### src/rtl/adder_share_arbiter.sv
// Round-robin arbiter that time-shares one ripple-carry adder among NUM_REQ
// requesters and returns each tagged result through a valid/ready channel.
module adder_share_arbiter #(
    parameter int NUM_REQ = 4,
    parameter int WIDTH   = 32,
    parameter int ID_W    = $clog2(NUM_REQ)
) (
    input  logic                     clk,
    input  logic                     rst,
    input  logic [NUM_REQ-1:0]       req_valid,
    output logic [NUM_REQ-1:0]       req_ready,
    input  logic [NUM_REQ*WIDTH-1:0] req_a,
    input  logic [NUM_REQ*WIDTH-1:0] req_b,
    input  logic [NUM_REQ-1:0]       req_cin,
    output logic                     rsp_valid,
    input  logic                     rsp_ready,
    output logic [WIDTH-1:0]         rsp_sum,
    output logic                     rsp_cout,
    output logic [ID_W-1:0]          rsp_id,
    output logic                     busy
);

    typedef enum logic {IDLE, RESP} state_t;

    state_t            state_reg;
    logic [ID_W-1:0]   rr_ptr_reg;
    logic [ID_W-1:0]   rr_ptr_next;
    logic              rsp_valid_reg;
    logic [WIDTH-1:0]  rsp_sum_reg;
    logic              rsp_cout_reg;
    logic [ID_W-1:0]   rsp_id_reg;
    logic              busy_reg;

    logic [NUM_REQ-1:0] ge_mask;
    logic [NUM_REQ-1:0] hi_req;
    logic [NUM_REQ-1:0] hi_first;
    logic [NUM_REQ-1:0] all_first;
    logic [NUM_REQ:0]   hi_seen;
    logic [NUM_REQ:0]   all_seen;
    logic [NUM_REQ-1:0] grant_onehot;
    logic [ID_W-1:0]    grant_id;
    logic               can_grant;
    logic               any_req;
    logic               transfer;

    logic [WIDTH-1:0]   sel_a;
    logic [WIDTH-1:0]   sel_b;
    logic               sel_cin;
    logic [WIDTH:0]     carry;
    logic [WIDTH-1:0]   add_sum;

    // Two-pass priority: first valid index at or above rr_ptr, else the
    // lowest valid index overall (the wrap-around case).
    assign hi_seen[0]  = 1'b0;
    assign all_seen[0] = 1'b0;

    generate
        for (genvar gi = 0; gi < NUM_REQ; gi++) begin : g_arb
            assign ge_mask[gi]      = (ID_W'(gi) >= rr_ptr_reg);
            assign hi_req[gi]       = req_valid[gi] & ge_mask[gi];
            assign hi_first[gi]     = hi_req[gi] & ~hi_seen[gi];
            assign hi_seen[gi+1]    = hi_seen[gi] | hi_req[gi];
            assign all_first[gi]    = req_valid[gi] & ~all_seen[gi];
            assign all_seen[gi+1]   = all_seen[gi] | req_valid[gi];
        end
    endgenerate

    assign any_req      = all_seen[NUM_REQ];
    assign grant_onehot = hi_seen[NUM_REQ] ? hi_first : all_first;

    // A held result blocks new grants unless it is being consumed this cycle.
    assign can_grant = !rst && ((state_reg == IDLE) || (rsp_valid_reg && rsp_ready));
    assign req_ready = (can_grant && any_req) ? grant_onehot : '0;
    assign transfer  = |req_ready;

    always_comb begin
        grant_id = '0;
        sel_a    = '0;
        sel_b    = '0;
        sel_cin  = 1'b0;
        for (int i = 0; i < NUM_REQ; i++) begin
            if (grant_onehot[i]) begin
                grant_id = grant_id | ID_W'(i);
                sel_a    = req_a[i*WIDTH +: WIDTH];
                sel_b    = req_b[i*WIDTH +: WIDTH];
                sel_cin  = req_cin[i];
            end
        end
    end

    assign rr_ptr_next = (grant_id == ID_W'(NUM_REQ - 1)) ? '0 : grant_id + 1'b1;

    // Shared datapath: plain bitwise ripple-carry chain.
    assign carry[0] = sel_cin;

    generate
        for (genvar gi = 0; gi < WIDTH; gi++) begin : g_ripple
            assign add_sum[gi]  = sel_a[gi] ^ sel_b[gi] ^ carry[gi];
            assign carry[gi+1]  = (sel_a[gi] & sel_b[gi]) |
                                  (carry[gi] & (sel_a[gi] ^ sel_b[gi]));
        end
    endgenerate

    always_ff @(posedge clk or posedge rst) begin
        if (rst) begin
            state_reg     <= IDLE;
            rr_ptr_reg    <= '0;
            rsp_valid_reg <= 1'b0;
            rsp_sum_reg   <= '0;
            rsp_cout_reg  <= 1'b0;
            rsp_id_reg    <= '0;
            busy_reg      <= 1'b0;
        end else if (transfer) begin
            state_reg     <= RESP;
            rr_ptr_reg    <= rr_ptr_next;
            rsp_valid_reg <= 1'b1;
            rsp_sum_reg   <= add_sum;
            rsp_cout_reg  <= carry[WIDTH];
            rsp_id_reg    <= grant_id;
            busy_reg      <= 1'b1;
        end else if ((state_reg == RESP) && rsp_ready) begin
            // Result consumed, nothing new: data registers keep their value.
            state_reg     <= IDLE;
            rsp_valid_reg <= 1'b0;
            busy_reg      <= 1'b0;
        end
    end

    assign rsp_valid = rsp_valid_reg;
    assign rsp_sum   = rsp_sum_reg;
    assign rsp_cout  = rsp_cout_reg;
    assign rsp_id    = rsp_id_reg;
    assign busy      = busy_reg;

endmodule
### config.mk
export PLATFORM = asap7
export DESIGN_NAME = adder_share_arbiter
export DESIGN_NICKNAME = d
export VERILOG_FILES = /design/src/rtl/adder_share_arbiter.sv
export SDC_FILE = /design/constraint.sdc
export NUM_CORES = 1
export LEC_CHECK = 0
export ABC_AREA = 1
export BUFFER_PORTS_ARGS = -buffer_cell BUFx2_ASAP7_75t_R
export CAP_MARGIN = 30
export CORE_MARGIN = 3
export CORE_UTILIZATION = 48
export CORNER = BC
export CTS_BUF_LIST = BUFx16f_ASAP7_75t_R
export CTS_CLUSTER_DIAMETER = 40
export DETAILED_ROUTE_END_ITERATION = 7
export PLACE_DENSITY = 0.88
export SKIP_CTS_REPAIR_TIMING = 1
export SYNTH_ARGS = -nofsm -noshare
export SYNTH_HDL_FRONTEND = slang
export SYNTH_SLANG_ARGS = --single-unit
export TNS_END_PERCENT = 20
### constraint.sdc
# times in ps, capacitances in fF
create_clock -name clk -period 1180 [get_ports clk]
set_input_delay 0 -clock clk [delete_from_list [all_inputs] [get_ports clk]]
set_output_delay 0 -clock clk [all_outputs]
set_load 10 [all_outputs]
* Yosys cells after proc, flatten, opt, wreduce, memory -nomap -nowiden
Index checks and enable logic that the tools add are counted.
Widths: inputs -> output; s select.
** Word-level totals
- Register bits after elaboration :: 38
- Input bits :: 267
- Output and inout bits :: 41
- Word-level logic and storage cells :: 219
** Cells by class
- $add $sub $neg :: 1
- Magnitude comparators :: 3
- Eq/ne operators :: 1
- Muxes and demuxes :: 20
- Bitwise gates (word level) :: 182
- Reduce and logical (&&, ||, !) cells :: 7
** Operators with widths (count)
- $mux 32 :: 8
- $and 1x1->1 :: 73
- $xor 1x1->1 :: 64
- $or 1x1->1 :: 38
- $mux 4 :: 2
- $mux 1 :: 7
- $not 1->1 :: 7
- $mux 2 :: 3
- $ge 1x2->1 const A :: 2
- $reduce_or 4->1 :: 1
- $logic_and 1x1->1 :: 3
- $add 2x1->2 const B :: 1
- $eq 2x2->1 const B :: 1
- $ge 2x2->1 const A :: 1
- $reduce_bool 2->1 :: 1
- $logic_not 1->1 :: 1
- $logic_or 1x1->1 :: 1

* Depth between registers and ports, before layout
- Depth after elaboration :: 76
- Gate-level depth with buffers :: 74
- Depth with buffers taken out :: 72

* Worst setup path after synthesis
OpenSTA, ideal clock, no wires.
- Path type :: register -> register
- Start point :: register rr_ptr_reg[1]
- End point :: register rsp_sum_reg[31] (netlist: rsp_sum[31])
- Library setup time :: 14.8 ps
- Data arrival time :: 1091.4 ps
- Required time :: 1165.2 ps
- Path slack :: 73.8 ps
- Stages on the path, launching flop included :: 75
- Path buffers :: 2
- Clock period less this slack :: 1106.2 ps
- Path through :: DFFASRHQNx1 INVx1 AOI21x1 NOR2x2 NAND2x1 OAI21x1 BUFx6f BUFx6f AOI21x1 NAND2x1 FAx1 INVx1 FAx1 INVx1 FAx1 INVx1 FAx1 INVx1 [39 not listed] INVx1 FAx1 INVx1 FAx1 INVx1 FAx1 INVx1 FAx1 INVx1 FAx1 INVx1 FAx1 INVx1 FAx1 INVx1 FAx1 NOR2x1 AO21x1
** On the way
- Longest elaborated chain between the ends :: 74
- Elaborated cells on any way between the ends :: 156
- Classes of those cells :: 3 x order compare; 14 x mux; 138 x bitwise; 1 x reduce/logical
** RTL lines
- start: declaration :: RTL line 26 : logic [ID_W-1:0] rr_ptr_reg;
- start signal: assignment :: RTL line 115 : rr_ptr_reg <= rr_ptr_next;
- $ge 1x2->1 :: RTL line 59 : assign ge_mask[gi] = (ID_W'(gi) >= rr_ptr_reg);
- $and 1x1->1 :: RTL line 60 : assign hi_req[gi] = req_valid[gi] & ge_mask[gi];
- $or 1x1->1 (3 in series) :: RTL line 62 : assign hi_seen[gi+1] = hi_seen[gi] | hi_req[gi];
- $mux 4 (*) :: RTL line 69 : assign grant_onehot = hi_seen[NUM_REQ] ? hi_first : all_first;
- $mux 32 (4 in series) :: RTL line 82 : if (grant_onehot[i]) begin
- $xor 1x1->1 :: RTL line 100 : (carry[gi] & (sel_a[gi] ^ sel_b[gi]));
- $and 1x1->1 :: RTL line 100
- $or 1x1->1 :: RTL line 99 : assign carry[gi+1] = (sel_a[gi] & sel_b[gi]) |
- [53 not listed]
- $or 1x1->1 :: RTL line 99
- $and 1x1->1 :: RTL line 100
- $or 1x1->1 :: RTL line 99
- $and 1x1->1 :: RTL line 100
- $or 1x1->1 :: RTL line 99
- $and 1x1->1 :: RTL line 100
- $or 1x1->1 :: RTL line 99
- $xor 1x1->1 :: RTL line 98 : assign add_sum[gi] = sel_a[gi] ^ sel_b[gi] ^ carry[gi];
- end signal: assignment :: RTL line 117 : rsp_sum_reg <= add_sum;
- end: declaration :: RTL line 29 : logic [WIDTH-1:0] rsp_sum_reg;
Mark *: on every way between the ends. The rest lies on a longest branch, timed or not.
A chain may end at the register's enable or synchronous reset.

* Worst setup path after layout
- Start point :: register rr_ptr_reg[0]
- End point :: register rsp_sum_reg[31] (netlist: rsp_sum[31])
Same word-level chain as after synthesis.

==> metrics.md <==
| Metric | Value |
|---|---|
| GRT Total Usage | 0.0878 |
| Seq cells post-synth | 38 |
| Die ar. | 336 um2 |
| Routed via count | 6,923 |
| CTS tree | built |
| Max frequency | 879 MHz |
| Clk slew on worst S/H paths | 8 ps |
| Number of port buffers | 307 |
| Total congestion overflow | 0 |
| Cts bufs inserted | 5 |
| Initial core utilization | 0.499 |
| Post-layout util | 0.685 |
| Most common cell on crit path | FAx1 |
| Syn_area_per_cell | 0.107 um2 |
| Worst-Margin Slew | 185 ps |
| Worst-Skew Late Latency | 32 ps |
| Synthesized cell area | 73.0 um2 |
| CP Class | reg -> reg |
| Critical path's top delay family | adder cells |
| Largest register FFs | 32 |
| Max_cap viols | 0 |
| Reg-to-Reg Start | rr_ptr_reg[0] |
| Final TNS setup | 0 ps |
| Worst setup path start | rr_ptr_reg[0] |
| LEAKAGE | 56.4 nW |
| RSZ-0062 raised after global routing | yes |
| Required @ worst endpoint | 1200 ps |
| Sinks on Clock Net | 38 |
| First-pass GRT wire length | 3680 um |
| Die Wd | 18.3 um |
| Layout Nets | 1,317 |
| Synth top area share | 0.216 |
| Top post-synthesis cells by area | AOI21x1, DFFASRHQNx1, NOR2x1, FAx1, INVx1 |
| Vias per cell | 6.25 |
| Number of H-tree levels | 2 |
| Hold WC Path Type | in -> reg |
| Hold Crit Endpoint | state_reg |
| Hold path startpoint | rsp_ready |
| Startpoint types | flop |
| Remaining antenna violation count | 0 |
| Register area share after synthesis | 0.197 |
| Netlist cell types | 21 |
| Placeable Area | 146 um2 |
| CP bufs+invs | 32 |
| Vias in the first global route | 6,916 |
| Chip height | 18.3 um |
| Yosys warns | 1 |
| Crit. End Element | flop |
| Pwr/cell area | 6070 nW/um2 |
| CTS Root Cell | BUFx16f |
| Minimum clock period | 1137 ps |
| Worst EP arrival | 1157 ps |
| Clock tree buffer depth | 2 |
| DRC errors left | 0 |
| WHS Path Cells | 4 |
| Share of cells above drive strength 1 | 0.346 |
| Mapped Cells | 683 |
| Pins Over Slew Limit | 0 |
| Max rail drop VDD | 1.89 mV |
| Max incr delay on CP | 49 ps |
| Drt initial violations | 141 |
| Wire length per cell | 2.30 um |
| Rel. slew slack | 0.421 |
| Final Cycle Share | 0.964 |
| Critical path's slowest cell | DFFASRHQNx1 |
| Hold Vio Cnt, Final | 0 |
| Placer Congestion | 0.556 |
| Synth area leader | AOI21x1 |
| Row cnt | 44 |
| Crit Reg-Reg Endpoint | rsp_sum[31] |
| Final Setup Violations | 0 |
| DP HPWL | 2260 um |
| Status | complete, no violations |
| Area Overhead vs Synth | 37.2% |
| I/O pins | 308 |
| Reg2reg setup slack | 43 ps |
| Reg2Reg Depth | 72 |
| Post-Route WL | 2550 um |
| Largest net degree at the start of global routing | 49 |
| Number of detailed-route iterations in the first pass | 4 |
| Peak fanout along the critical path | 39 |
| Final Skew | 1.73 ps |
| Number of inserted diodes | 0 |
[report_power, final]
group	internal (mW)	switching, mW
Sequential	0.0819	0.00774
Combinational	0.167	0.293
Clock	0.0392	0.0198
Total	0.288	0.321
[Yosys cell counts (all sizes together)]
cell type and instances:
AND2 3, AND3 65, AO21 35, AOI21 135, BUF 45, DFFASRHQN 38, FA 32, INV 141
NAND2 71, NAND3 2, NOR2 106, NOR3 1, OA21 1, OAI21 6, OR2 1, TIEHI 1
[worst max-delay path by stage]
| stage | endpoint | slack [ps] | cells after the start |
|---|---|---|---|
| 6_report | rsp_sum[31] | 43 | 72 |
| 5_1_grt | rsp_sum[31] | -17 | 72 |
| 4_1_cts | rsp_sum[31] | 23 | 72 |
| 3_5_place_dp | rsp_sum[31] | 26 | 72 |
| 3_3_place_gp | rsp_sum[31] | 48 | 72 |
| 2_1_floorplan | rsp_sum[31] | 74 | 74 |
[layout make-up]
class                           instances  area [um2]
Clock inverter                          3       0.160
Clock buffer                            5        1.60
Fill cell                             799        46.0
Sequential cell                        38        14.4
Tap cell                               88        2.57
Inverter                              141        6.20
Multi-Input combinational cell        458        48.3
Timing Repair Buffer                  336        25.4
Tie cell                               38        1.66
[worst register-to-register path, delay by kind of cell (launching register included)]
family / cells / stage delay, ps
buffers and inverters: 32 / 397
adder cells (fa/ha/maj): 32 / 563
flip-flops: 1 / 49
AND/OR/NAND/NOR: 5 / 75
AO/OA/AOI/OAI: 3 / 41
[cells by family (layout without fill, tap and decap cells)]
kind of cell,Yosys count,after routing,share of synthesized area
simple gates,249,249,0.303
buf+inv,186,485,0.142
flops,38,38,0.197
compound gates,177,177,0.268
other cells,1,38,0.000599
fa+ha+maj,32,32,0.0894
[metrics by stage]
step	hold slack (ps)	instances	total power [mW]	setup WS (ps)	area, um2
5_1_grt	0.823	1107	0.633	-17.1	100
4_1_cts	-24.2	1091	0.603	23.0	98.7
2_1_floorplan	-4.34	720	0.477	73.8	74.7
6_report	1.38	1107	0.609	42.6	100
3_3_place_gp	10.1	1081	0.539	47.9	96.5
3_5_place_dp	10.2	1083	0.543	26.2	96.9
[routing by layer]
layer / vias up / part of all wire / wire length (um) / track usage
M1: 2674 / - / - / -
M2: 3436 / 0.25 / 645 / 0.142
M3: 593 / 0.37 / 938 / 0.138
M4: 212 / 0.20 / 517 / 0.0786
M5: 8 / 0.17 / 444 / 0.0872
M6: 0 / 0.0016 / 4 / 0
M7: - / 0 / 0 / 0
[placed cells by master, fill, tap and decap left out]
master / n
AND2x2: 3
AND3x1: 65
AO21x1: 34
AO21x2: 1
AOI21x1: 135
BUFx10: 2
BUFx12: 1
BUFx16f: 5
BUFx2: 311
BUFx3: 19
BUFx4: 1
BUFx6f: 2
DFFASRHQNx1: 38
FAx1: 32
INVx1: 140
INVx2: 4
NAND2x1: 70
NAND2x2: 1
NAND3x1: 2
NOR2x1: 105
NOR2x2: 1
NOR3x1: 1
OA21x2: 1
OAI21x1: 6
OR2x2: 1
TIEHIx1: 38
Note: power is estimated with default switching activity, not from simulation.
